`src/rtl/seq_divider.sv`:
```
// Sequential restoring divider: 2*WIDTH-bit dividend / WIDTH-bit divisor, one quotient bit per clock.
// Define DIV_CHECK_EN to add a quotient*divisor+remainder self-check that drives check_err.
module seq_divider #(
  parameter int WIDTH = 4
) (
  input  logic                 clk,
  input  logic                 rst_n,
  input  logic                 in_valid,
  output logic                 in_ready,
  input  logic [2*WIDTH-1:0]   dividend,
  input  logic [WIDTH-1:0]     divisor,
  output logic                 out_valid,
  input  logic                 out_ready,
  output logic [WIDTH-1:0]     quotient,
  output logic [WIDTH-1:0]     remainder,
  output logic                 div_zero,
  output logic                 ovf,
  output logic                 check_err
);

  localparam int CW = $clog2(WIDTH + 1);

  typedef enum logic [1:0] {
    IDLE = 2'd0,
    CALC = 2'd1,
    DONE = 2'd2
  } state_t;

  state_t state_q, state_d;

  // Partial remainder is kept at WIDTH bits: it is always below the divisor.
  logic [WIDTH-1:0] r_q, r_d;
  logic [WIDTH-1:0] q_q, q_d;
  logic [CW-1:0]    cnt_q, cnt_d;
  logic [WIDTH-1:0] divisor_q, divisor_d;

  logic             in_ready_q, in_ready_d;
  logic             out_valid_q, out_valid_d;
  logic [WIDTH-1:0] quotient_q, quotient_d;
  logic [WIDTH-1:0] remainder_q, remainder_d;
  logic             div_zero_q, div_zero_d;
  logic             ovf_q, ovf_d;
  logic             check_err_q, check_err_d;

  logic [WIDTH:0]   r_shift;
  logic [WIDTH-1:0] q_shift;
  logic [WIDTH-1:0] diff;
  logic             sub_ok;
  logic [WIDTH-1:0] r_step;
  logic [WIDTH-1:0] q_step;
  logic             last_iter;
  logic             accept;
  logic             check_fail;

`ifdef DIV_CHECK_EN
  logic [2*WIDTH-1:0] dividend_q, dividend_d;
  logic [2*WIDTH-1:0] recomposed;
`endif

  // One restoring step: shift {R,Q} left, subtract divisor if it fits.
  always_comb begin
    r_shift   = {r_q, q_q[WIDTH-1]};
    q_shift   = {q_q[WIDTH-2:0], 1'b0};
    sub_ok    = (r_shift >= {1'b0, divisor_q});
    diff      = r_shift[WIDTH-1:0] - divisor_q;
    r_step    = sub_ok ? diff : r_shift[WIDTH-1:0];
    q_step    = sub_ok ? (q_shift | {{(WIDTH-1){1'b0}}, 1'b1}) : q_shift;
    last_iter = (cnt_q == CW'(WIDTH - 1));
  end

`ifdef DIV_CHECK_EN
  always_comb begin
    recomposed = {{WIDTH{1'b0}}, q_step} * {{WIDTH{1'b0}}, divisor_q}
               + {{WIDTH{1'b0}}, r_step};
    check_fail = (recomposed != dividend_q);
  end
`else
  assign check_fail = 1'b0;
`endif

  assign accept = in_valid && in_ready_q;

  always_comb begin
    state_d     = state_q;
    r_d         = r_q;
    q_d         = q_q;
    cnt_d       = cnt_q;
    divisor_d   = divisor_q;
    out_valid_d = out_valid_q;
    quotient_d  = quotient_q;
    remainder_d = remainder_q;
    div_zero_d  = div_zero_q;
    ovf_d       = ovf_q;
    check_err_d = check_err_q;
`ifdef DIV_CHECK_EN
    dividend_d  = dividend_q;
`endif

    case (state_q)
      IDLE: begin
        if (accept) begin
          divisor_d   = divisor;
`ifdef DIV_CHECK_EN
          dividend_d  = dividend;
`endif
          check_err_d = 1'b0;
          if (divisor == '0) begin
            quotient_d  = '1;
            remainder_d = '0;
            div_zero_d  = 1'b1;
            ovf_d       = 1'b0;
            out_valid_d = 1'b1;
            state_d     = DONE;
          end else if (dividend[2*WIDTH-1:WIDTH] >= divisor) begin
            quotient_d  = '1;
            remainder_d = '0;
            div_zero_d  = 1'b0;
            ovf_d       = 1'b1;
            out_valid_d = 1'b1;
            state_d     = DONE;
          end else begin
            r_d         = dividend[2*WIDTH-1:WIDTH];
            q_d         = dividend[WIDTH-1:0];
            cnt_d       = '0;
            div_zero_d  = 1'b0;
            ovf_d       = 1'b0;
            state_d     = CALC;
          end
        end
      end
      CALC: begin
        r_d   = r_step;
        q_d   = q_step;
        cnt_d = cnt_q + CW'(1);
        if (last_iter) begin
          quotient_d  = q_step;
          remainder_d = r_step;
          check_err_d = check_fail;
          out_valid_d = 1'b1;
          state_d     = DONE;
        end
      end
      DONE: begin
        if (out_ready) begin
          out_valid_d = 1'b0;
          state_d     = IDLE;
        end
      end
      default: begin
        out_valid_d = 1'b0;
        state_d     = IDLE;
      end
    endcase

    in_ready_d = (state_d == IDLE);
  end

  always_ff @(posedge clk) begin
    if (!rst_n) begin
      state_q     <= IDLE;
      r_q         <= '0;
      q_q         <= '0;
      cnt_q       <= '0;
      divisor_q   <= '0;
      in_ready_q  <= 1'b1;
      out_valid_q <= 1'b0;
      quotient_q  <= '0;
      remainder_q <= '0;
      div_zero_q  <= 1'b0;
      ovf_q       <= 1'b0;
      check_err_q <= 1'b0;
`ifdef DIV_CHECK_EN
      dividend_q  <= '0;
`endif
    end else begin
      state_q     <= state_d;
      r_q         <= r_d;
      q_q         <= q_d;
      cnt_q       <= cnt_d;
      divisor_q   <= divisor_d;
      in_ready_q  <= in_ready_d;
      out_valid_q <= out_valid_d;
      quotient_q  <= quotient_d;
      remainder_q <= remainder_d;
      div_zero_q  <= div_zero_d;
      ovf_q       <= ovf_d;
      check_err_q <= check_err_d;
`ifdef DIV_CHECK_EN
      dividend_q  <= dividend_d;
`endif
    end
  end

  assign in_ready  = in_ready_q;
  assign out_valid = out_valid_q;
  assign quotient  = quotient_q;
  assign remainder = remainder_q;
  assign div_zero  = div_zero_q;
  assign ovf       = ovf_q;
  assign check_err = check_err_q;

endmodule
```
`config.mk`:
```
export PLATFORM = ihp-sg13g2
export DESIGN_NAME = seq_divider
export DESIGN_NICKNAME = d
export VERILOG_FILES = /design/src/rtl/seq_divider.sv
export SDC_FILE = /design/constraint.sdc
export NUM_CORES = 1
export LEC_CHECK = 0
export BUFFER_PORTS_ARGS = -buffer_cell sg13g2_buf_1
export CAP_MARGIN = 20
export CORE_MARGIN = 24
export CORE_UTILIZATION = 51
export CTS_CLUSTER_SIZE = 5
export DETAILED_ROUTE_END_ITERATION = 6
export GPL_ROUTABILITY_DRIVEN = 0
export GPL_TIMING_DRIVEN = 0
export PLACE_DENSITY_LB_ADDON = 0.1
export SYNTH_ARGS = -nofsm -noshare
export SYNTH_HDL_FRONTEND = slang
export SYNTH_SLANG_ARGS = --single-unit
```
`constraint.sdc`:
```
create_clock -name clk -period 1.2 [get_ports clk]
set_clock_uncertainty 0.1 [all_clocks]
set_input_delay 0 -clock clk [delete_from_list [all_inputs] [get_ports clk]]
set_output_delay 0 -clock clk [all_outputs]
set_load 0.1 [all_outputs]
```
==> results.md, run 1 <==
* Area occupied by multi-input gates at 0.00151 mm2
* Violated checks: hold timing
* TritonCTS clock tree: done
* Slowest-stage cell, CP: dfrbpq_2
* Die Span X at ~130 um
* Root cell of the clock tree: buf_4
* DRT Wirelength at between 6000 and 7000 um
* Seq cells post-synth at 29
* Tcrit/Tclk final at about 100%
* Post-synth cell types at 31
* Register area at between 0.001 and 0.0015 mm2
* Crit path max-delay family: buffers and inverters
* Worst Path Arrival at 1.20 ns
* Layout Nets at 323
* Die Span Y at roughly 130 um
* Reg2Reg Depth at 8
* # setup viols final at 0
* Post-DR wirelength/cell at between 20 and 25 um
* Worst flop-to-flop path endpoint: r_q[0]
* Commonest non-fill, non-tap cell in the layout: buf_1
* DP HPWL at 4720 um
* Final min period at about 1.2 ns
* Placed insts at approximately 260
* Num rows at 19
* Clock insertion delay at the later pin of the skew report at 0.22 ns
* Fill cell total of the finished layout at 277
* Initial antenna violation count at 0
* Register-to-Register Setup Slack at between 0.002 and 0.003 ns
* Final hold vios at 1
* Total GRT Usage at 5.91%
* Crit Reg-Reg Startpoint: in_ready
* Final ANT Viol Nets at 0
* Grt total ovfl at 0
* P&R area growth vs syn at 38.6%
* Largest net degree at the start of global routing at 9
* Buf/Inv on CP at 2
* Required time of the critical path at 1.20 ns
* Max-fanout violation count at 0
* Worst-Margin Slew at about 0.43 ns
* Hold Crit Endpoint: div_zero
* Avg Inst Size Synth at 15.2 um2
* Mapped cell area at a little over 0.003 mm2
* Slew HR at between 80 and 90%
* Max Clk Rate at ~0.84 GHz
* Core region area at between 0.005 and 0.006 mm2
* Synth warn at 1
* First-pass iteration count of the detailed router at 4
* Synth Flop Type: dfrbpq_1
* Power per cell area at about 640 mW/mm2
* Share of the synthesized area in the top cell type at a little under half
* Clock-pin slew on the worst setup and hold paths at 0.04 ns
* Initial DRC count at between 100 and 150
* Num CTS Buffers at 9
* Fin Hold WS at -0.00168 ns
* Most frequent cells in the layout: 54 x buf_1, 29 x tiehi, 23 x o21ai_1
* Worst hold path startpoint: divisor[3]
* Buffers on Ports at 26
* Slew Limit Fails at 0
* Max incr delay on CP at 0.20 ns
* Clock buffer depth at 2
* Max VDD drop at around 4.2 mV
* Cells along the critical path: nand2_2, nand2b_1, a221oi_1, buf_4, buf_1, mux2_1, o21ai_1, a21oi_1
* Synth top area cells: dfrbpq_1 46%, o21ai_1 6.8%, a21oi_1 6.5%, a221oi_1 5.2%, nor2_1 5.0%
* CP Max Fanout at 3
* Vias in the first global route at roughly 1,700
* Status: complete, but fails checks
* Total power at approximately 2700 uW
* Worst hold stages at 4
* Most area-hungry cell type in the Yosys netlist: dfrbpq_1
* Vias per cell at ~5.6
* Worst min path class: in2reg
* Initial Util at a little under three fifths
* Fin cells at around 310
* Place WS at -0.223 ns
* Die ar. at about 0.016 mm2
* Fin worst setup slack at between 0.002 and 0.003 ns
* First-pass GRT wire length at around 10,000 um
* Crit end category: register
* Drc violations at 0
* Leak at about 0.11 uW
* Sequential area share after synthesis at between 40% and 50%
* # Taps at 0
* Vias at approximately 1,800
* # diodes at 0
* Final Util at between 70% and 80%
* Share of layout cells above drive strength 1 at between 10% and 20%
* Crit Path Class: reg2reg
* CTS Sinks at 29
* Cell count after synthesis at approximately 200
* Ports at 29
* Type of origin of the critical path: register
* Clock H-tree levels at 3
* RSZ-0062 raised after global routing: yes
* Total of max-cap violations at 0
## cell usage after synthesis, types with 2 or more instances
master and n:
xnor2_1 2, nor4_1 2, nor2b_1 11, nand3b_1 4, nand2_1 15, a221oi_1 11, dfrbpq_1 29, nand2b_1 7
buf_1 6, o21ai_1 23, nand3_1 6, nor2_1 21, inv_1 13, nor3_1 3, a22oi_1 5, a21oi_1 22
mux2_1 7
## metal layers
metal	track usage (%)	wire, um
Metal4	0.147	431
Metal3	8.89	2760
Metal5	0	0
Metal2	15.4	3570
## worst max-delay path by stage
stage / endpoint / startpoint / slack, ns / depth (start not counted)
floorplan: r_q[0] / in_ready / -0.04 / 7
global placement: r_q[0] / q_q[3] / -0.11 / 6
detailed placement: r_q[1] / state_q[1] / -0.22 / 8
CTS: r_q[0] / divisor_q[2] / 0.005 / 6
global route: r_q[0] / divisor_q[1] / -0.09 / 6
finish: r_q[0] / in_ready / 0.003 / 8
## cells by family (layout without fill, tap and decap cells)
group	Yosys count	after routing	share of synthesized area, %
muxes	7	7	4.16
DFF	29	29	46.5
buffers and inverters	23	106	5.52
and+or+nand+nor	76	76	21.6
other	2	30	0.475
xor gates and xnor gates	2	2	0.950
AOI/OAI and AO/OA	62	62	20.8
## stage by stage
| stage | setup TNS (ns) | instance area (um2) |
|---|---|---|
| after detailed placement | -2.43 | 3500 |
| after global routing | -0.700 | 4230 |
| after floorplan | -0.0457 | 3260 |
| final | 0 | 4230 |
| after CTS | 0 | 4020 |
| after global placement | -0.847 | 3450 |
## sequential cells by signal, summed over array words and instances (netlist names)
signal / flops
divisor_q: 4
q_q: 4
quotient: 4
r_q: 4
remainder: 4
cnt_q: 3
state_q: 2
div_zero: 1
in_ready: 1
out_valid: 1
ovf: 1
## repair_timing
| item | CTS | global route |
|---|---|---|
| hold buffers | 13 | 0 |
| resized for setup | 16 | 27 |
| pin swaps | 6 | 12 |
| hold endpoints to repair | 16 | 0 |
| setup buffers | 8 | 16 |
| setup endpoints to repair | 28 | 27 |
## worst reg2reg max path: stages, from the launching register on
cell and delay, ns:
dfrbpq_2 0.20, nand2_2 0.07, nand2b_1 0.10, a221oi_1 0.10, buf_4 0.15, buf_1 0.08
mux2_1 0.16, o21ai_1 0.08, a21oi_1 0.04
## layout make-up
type / count / share of cell area (%)
inverters: 14 / 2.19
clock buffers: 13 / 3.77
multi-input cells: 147 / 35.6
plain buffers: 7 / 1.80
repair buffers: 69 / 17.0
clock inverters: 3 / 0.386
flip-flops and latches: 29 / 34.1
tie cells: 30 / 5.14
## power breakdown
group,total [uW],switching [uW],internal [uW]
clock,572,253,319
sequential,1480,50.4,1430
combinational,636,381,255
Power figures use the tool's default switching activity.
==> run 2: changes to the inputs <==
==> constraint.sdc (replaced) <==
create_clock -name clk -period 1.2 [get_ports clk]
set_clock_uncertainty 0.1 [all_clocks]
set_input_delay 0.3 -clock clk [delete_from_list [all_inputs] [get_ports clk]]
set_output_delay 0.3 -clock clk [all_outputs]
set_load 0.1 [all_outputs]
==> results.md, run 2 (synthesis results as in run 1) <==
* Status: complete, but fails checks (unchanged)
* Violated checks: setup timing (was hold timing)
* Vias in the first global route at 1,668 (was 1,709)
* Setup TNS at -0.0968 ns (was 0 ns)
* Max incr delay on CP at 0.20 ns (about the same)
* Worst flop-to-flop path endpoint: r_q[0] (unchanged)
* Max VDD drop at 4.32 mV (was 4.19 mV)
* Register-to-Register Setup Slack at -0.06 ns (was 0.003 ns)
* Crit Reg-Reg Startpoint: divisor_q[1] (was in_ready)
* Clock buffer depth at 2 (unchanged)
* Cells along the critical path: nand2b_1, a21o_2, a221oi_1, and2_2, xnor2_1, a21oi_1 (was nand2_2, nand2b_1, a221oi_1, buf_4, buf_1, mux2_1, o21ai_1, a21oi_1)
* Fill cell total of the finished layout at 241 (was 277)
* Die Span X at 125 um (unchanged)
* Total of max-cap violations at 0 (unchanged)
* Final ANT Viol Nets at 0 (unchanged)
* RSZ-0062 raised after global routing: yes (unchanged)
* Initial antenna violation count at 0 (unchanged)
* DRT Wirelength at 6790 um (was 6760 um)
* CP Max Fanout at 5 (was 3)
* Initial Util at 55.1% (unchanged)
* First-pass GRT wire length at 10,200 um (was 10,400 um)
* Num rows at 19 (unchanged)
* Type of origin of the critical path: register (unchanged)
* Tcrit/Tclk final at 105% (was 99.8%)
* Vias at 1,713 (was 1,756)
* # Taps at 0 (unchanged)
* Grt total ovfl at 0 (unchanged)
* Die ar. at 0.0157 mm2 (unchanged)
* Post-route cell area at 0.00426 mm2 (was 0.00423 mm2)
* Final hold vios at 0 (was 1)
* Slowest-stage cell, CP: dfrbpq_2 (unchanged)
* Vias per cell at 5.65 (was 5.63)
* Buffers on Ports at 26 (unchanged)
* Post-DR wirelength/cell at 22.4 um (was 21.7 um)
* Initial DRC count at 134 (was 110)
* Share of layout cells above drive strength 1 at 21.8% (was 18.3%)
* DP HPWL at 4740 um (was 4720 um)
* Worst min path class: in2reg (unchanged)
* TritonCTS clock tree: done (unchanged)
* P&R area growth vs syn at 39.4% (was 38.6%)
* Layout Nets at 314 (was 323)
* Largest net degree at the start of global routing at 9 (unchanged)
* Root cell of the clock tree: buf_4 (unchanged)
* Crit end category: register (unchanged)
* Commonest non-fill, non-tap cell in the layout: buf_1 (unchanged)
* Die Span Y at 125 um (unchanged)
* CTS Sinks at 29 (unchanged)
* Clock insertion delay at the later pin of the skew report at 0.22 ns (about the same)
* Clock H-tree levels at 3 (unchanged)
* Worst Setup SP: divisor_q[1] (was in_ready)
* Max-fanout violation count at 0 (unchanged)
* Drc violations at 0 (unchanged)
* Fin worst setup slack at -0.0556 ns (was 0.00273 ns)
* Worst-Margin Slew at 0.422 ns (was 0.435 ns)
* Worst hold stages at 3 (was 4)
* Num CTS Buffers at 9 (unchanged)
* Total GRT Usage at 5.86% (was 5.91%)
* Worst Path Arrival at 1.25 ns (was 1.20 ns)
* Ports at 29 (unchanged)
* Required time of the critical path at 1.19 ns (was 1.20 ns)
* Clock-pin slew on the worst setup and hold paths at 0.04 ns (about the same)
* Slew HR at 83.2% (was 82.7%)
* Place WS at -0.430 ns (was -0.223 ns)
* First-pass iteration count of the detailed router at 4 (unchanged)
* Final min period at 1.26 ns (was 1.20 ns)
* Placed cell area at 0.00352 mm2 (was 0.00350 mm2)
* Max Clk Rate at 0.796 GHz (was 0.835 GHz)
* # setup viols final at 5 (was 0)
* Worst setup path end: r_q[0] (unchanged)
* Fin Hold WS at 0.155 ns (was -0.00168 ns)
* Slew Limit Fails at 0 (unchanged)
* Most frequent cells in the layout: 44 x buf_1, 29 x tiehi, 23 x o21ai_1 (was 54 x buf_1, 29 x tiehi, 23 x o21ai_1)
* # diodes at 0 (unchanged)
* Core region area at 0.00555 mm2 (unchanged)
* Leak at 0.113 uW (was 0.107 uW)
* Crit Path Class: reg2reg (unchanged)
* Power per cell area at 637 mW/mm2 (was 636 mW/mm2)
* Reg2Reg Depth at 6 (was 8)
[run 2: cell count changes in the layout (fill, tap and decap cells not counted), moves of 2 or more]
cell           change
inv_2              -2
buf_1             -10
nor2b_1            +2
dlygate4sd3_1     -13
nor2b_2            -2
dfrbpq_2           -3
buf_16             +4
inv_8              +2
dfrbpq_1           +3
buf_8              +2
buf_2              +8
[run 2: worst min-delay path by stage]
stage                             from      endpoint  slack, ns
after global routing        divisor[1]  divisor_q[1]       0.14
final                       divisor[0]  divisor_q[0]       0.16
after global placement    remainder[3]  remainder[3]       0.17
after floorplan               cnt_q[2]      cnt_q[2]       0.18
after detailed placement   quotient[1]   quotient[1]       0.18
after CTS                   divisor[0]  divisor_q[0]       0.15
[run 2: stage by stage]
stage | power [uW] | utilization [%] | instances
floorplan | 1880 | - | 229
global route | 2830 | 76.7 | 303
finish | 2710 | 76.7 | 303
detailed placement | 2000 | 63.5 | 262
CTS | 2640 | 70.8 | 293
global placement | 1980 | 62.5 | 255
[run 2: where the power goes]
part           internal [uW]  switching (uW)  total [uW]
logic                    264             381         646
clock network            319             259         578
registers               1430            55.7        1490
total                   2010             696        2710
[run 2: timing repair]
action,4_1_cts,5_1_grt
gates resized for setup,26,42
setup buffers,15,12
setup endpoints to repair,28,36
hold buffers,0,0
pin swaps,9,16
[run 2: critical path: cells and delay by family, from the launching register on]
family	cells	cell delay, ns
xor+xnor	1	0.11
simple gates	2	0.28
flops	1	0.20
compound gates	3	0.45
[run 2: final cells by class]
class                      count  area (um2)  share of cell area (%)
multi-input combinational    147        1500                    35.2
clock buffer                  13         160                    3.75
timing repair buffer          59         726                    17.0
buffer                         8        85.3                    2.00
sequential                    29        1440                    33.8
clock inverter                 3        16.3                   0.383
inverter                      14         114                    2.68
tie                           30         218                    5.11
[run 2: per-layer routing]
layer	up-vias	wire, um	global-route usage, %
Metal4	4	315	0.206
Metal3	59	2760	8.78
Metal5	-	27	0
Metal2	758	3690	15.2
Metal1	892	-	-
==> run 3: changes to the inputs <==
--- a/config.mk
+++ b/config.mk
@@ -11,9 +11,9 @@
 export CORE_UTILIZATION = 51
 export CTS_CLUSTER_SIZE = 5
 export DETAILED_ROUTE_END_ITERATION = 6
-export GPL_ROUTABILITY_DRIVEN = 0
 export GPL_TIMING_DRIVEN = 0
 export PLACE_DENSITY_LB_ADDON = 0.1
+export REMOVE_ABC_BUFFERS = 1
 export SYNTH_ARGS = -nofsm -noshare
 export SYNTH_HDL_FRONTEND = slang
 export SYNTH_SLANG_ARGS = --single-unit
==> constraint.sdc (replaced) <==
create_clock -name clk -period 1.2 [get_ports clk]
set_clock_uncertainty 0.1 [all_clocks]
set_input_delay 0.24 -clock clk [delete_from_list [all_inputs] [get_ports clk]]
set_output_delay 0.24 -clock clk [all_outputs]
set_load 0.1 [all_outputs]
==> results.md, run 3 (synthesis results as in run 1) <==
* Crit end category: register (unchanged)
* Share of layout cells above drive strength 1 at 17.9% (was 21.8%)
* Setup TNS at -0.00471 ns (was -0.0968 ns)
* First-pass iteration count of the detailed router at 4 (unchanged)
* Wire length on Metal2 at 3310 um (was 3690 um)
* Initial DRC count at 131 (was 134)
* Max VDD drop at 2.83 mV (was 4.32 mV)
* Worst Path Arrival at 1.21 ns (was 1.25 ns)
* DP HPWL at 4600 um (was 4740 um)
* Grt total ovfl at 0 (unchanged)
* Drc violations at 0 (unchanged)
* Post-route cell area at 0.00399 mm2 (was 0.00426 mm2)
* Final hold vios at 0 (unchanged)
* Slew Limit Fails at 0 (unchanged)
* Die Span Y at 125 um (unchanged)
* Commonest non-fill, non-tap cell in the layout: buf_1 (unchanged)
* Clock H-tree levels at 3 (unchanged)
* Crit Reg-Reg Startpoint: divisor_q[0] (was divisor_q[1])
* Fin worst setup slack at -0.00471 ns (was -0.0556 ns)
* Worst flop-to-flop path endpoint: r_q[0] (unchanged)
* Post-DR wirelength/cell at 21.1 um (was 22.4 um)
* Net switching power at 662 uW (was 696 uW)
* Initial antenna violation count at 0 (unchanged)
* Worst min path class: in2reg (unchanged)
* RSZ-0062 raised after global routing: yes (unchanged)
* Clock-pin slew on the worst setup and hold paths at 0.04 ns (about the same)
* First-pass GRT wire length at 9830 um (was 10,200 um)
* Leak at 0.119 uW (was 0.113 uW)
* Routability Congestion at around 0.49
* Tcrit/Tclk final at 100% (was 105%)
* Total GRT Usage at 5.72% (was 5.86%)
* Hold Crit Endpoint: divisor_q[0] (unchanged)
* Status: complete, but fails checks (unchanged)
* Switch share at 25.6% (was 25.7%)
* CTS Sinks at 29 (unchanged)
* # diodes at 0 (unchanged)
* Placed cell area at 0.00344 mm2 (was 0.00352 mm2)
* Metal4 wire length at 276 um (was 315 um)
* Max-fanout violation count at 0 (unchanged)
* Vias at 1,651 (was 1,713)
* Clock buffer depth at 2 (unchanged)
* Crit Path Class: reg2reg (unchanged)
* Largest net degree at the start of global routing at 9 (unchanged)
* # setup viols final at 1 (was 5)
* DRT Wirelength at 6360 um (was 6790 um)
* Clock power frac at 20.1% (was 21.3%)
* Max Clk Rate at 0.830 GHz (was 0.796 GHz)
* Total of max-cap violations at 0 (unchanged)
* Slew HR at 83.1% (was 83.2%)
* Final min period at 1.20 ns (was 1.26 ns)
* P&R area growth vs syn at 30.5% (was 39.4%)
* Num rows at 19 (unchanged)
* Type of origin of the critical path: register (unchanged)
* WL Metal3 at 2780 um (was 2760 um)
* Initial Util at 55.1% (unchanged)
* Violated checks: setup timing (unchanged)
* Int Pwr at 1930 uW (was 2010 uW)
* Buffers on Ports at 27 (was 26)
* CP Max Fanout at 4 (was 5)
* Most frequent cells in the layout: 57 x buf_1, 29 x tiehi, 23 x o21ai_1 (was 44 x buf_1, 29 x tiehi, 23 x o21ai_1)
* Die ar. at 0.0157 mm2 (unchanged)
* Vias per cell at 5.47 (was 5.65)
* Gate power share at 22.7% (was 23.8%)
* Register-to-Register Setup Slack at -0.005 ns (was -0.06 ns)
* Fin cells at 302 (was 303)
* Vias in the first global route at 1,624 (was 1,668)
* Root cell of the clock tree: buf_4 (unchanged)
* Num CTS Buffers at 9 (unchanged)
* Final ANT Viol Nets at 0 (unchanged)
* Reg2Reg Depth at 6 (unchanged)
* # Taps at 0 (unchanged)
* Worst hold stages at 3 (unchanged)
* Total power at 2590 uW (was 2710 uW)
* Seq pwr share at 57.2% (was 54.8%)
* Worst-Margin Slew at 0.424 ns (was 0.422 ns)
* Final Util at 71.8% (was 76.7%)
* Placed insts at 258 (was 262)
* Fill cell total of the finished layout at 270 (was 241)
* Clock insertion delay at the later pin of the skew report at 0.22 ns (about the same)
* Layout Nets at 317 (was 314)
* TritonCTS clock tree: done (unchanged)
* Ports at 29 (unchanged)
* Power per cell area at 650 mW/mm2 (was 637 mW/mm2)
* Worst hold path startpoint: divisor[0] (unchanged)
* Required time of the critical path at 1.20 ns (was 1.19 ns)
* Core region area at 0.00555 mm2 (unchanged)
* Die Span X at 125 um (unchanged)
==> run 3: critical path, stage by stage (launching register included) <==
cell	delay, ns
dfrbpq_2	0.19
nor2b_2	0.10
a21o_1	0.14
a221oi_1	0.22
and2_2	0.18
xnor2_1	0.09
a21oi_1	0.07
==> run 3: repair_timing <==
item,CTS,global route
hold buffers,0,0
setup buffers,10,22
gates resized for setup,11,32
endpoints found under the setup margin,21,21
pin swaps,4,14
==> run 3: how the worst max path moves through the flow <==
stage                       startpoint       end  cells past startpoint
final                     divisor_q[0]    r_q[0]                      6
after global routing            r_q[1]    r_q[0]                      5
after CTS                 divisor_q[2]    r_q[0]                      6
after global placement      divisor[0]    r_q[0]                      7
after floorplan               in_ready    r_q[0]                      6
after detailed placement    divisor[0]  cnt_q[2]                      9
==> run 3: per-stage QoR <==
stage	setup slack, ns	hold slack (ns)
2_1_floorplan	-0.572	0.183
3_3_place_gp	-0.733	0.176
3_5_place_dp	-0.360	0.177
4_1_cts	0.00179	0.115
5_1_grt	-0.0739	0.101
6_report	-0.00471	0.108
==> run 3: layout make-up <==
type                       count  area, um2  share of cell area, %
tie                           30        218                   5.46
timing repair buffer          70        581                   14.6
clock buffer                   9        131                   3.28
sequential                    29       1440                   36.1
inverter                      14       88.9                   2.23
clock inverter                 3       16.3                  0.410
multi-input combinational    147       1510                   38.0
==> run 3: power groups by stage <==
| stage | Combinational [uW] | Sequential, uW | Clock, uW |
|---|---|---|---|
| CTS | 516 | 1480 | 535 |
| global placement | 471 | 1490 | 0 |
| global route | 637 | 1490 | 593 |
| floorplan | 250 | 1600 | 0 |
| finish | 587 | 1480 | 522 |
| detailed placement | 491 | 1490 | 0 |
==> run 3: routing by layer <==
layer / part of all wire, % / vias to the layer above / track usage (%)
Metal5: 0 / - / 0
Metal4: 4.3 / 0 / 0
Metal3: 44 / 47 / 9.25
Metal2: 52 / 704 / 14.2
Metal1: - / 900 / -
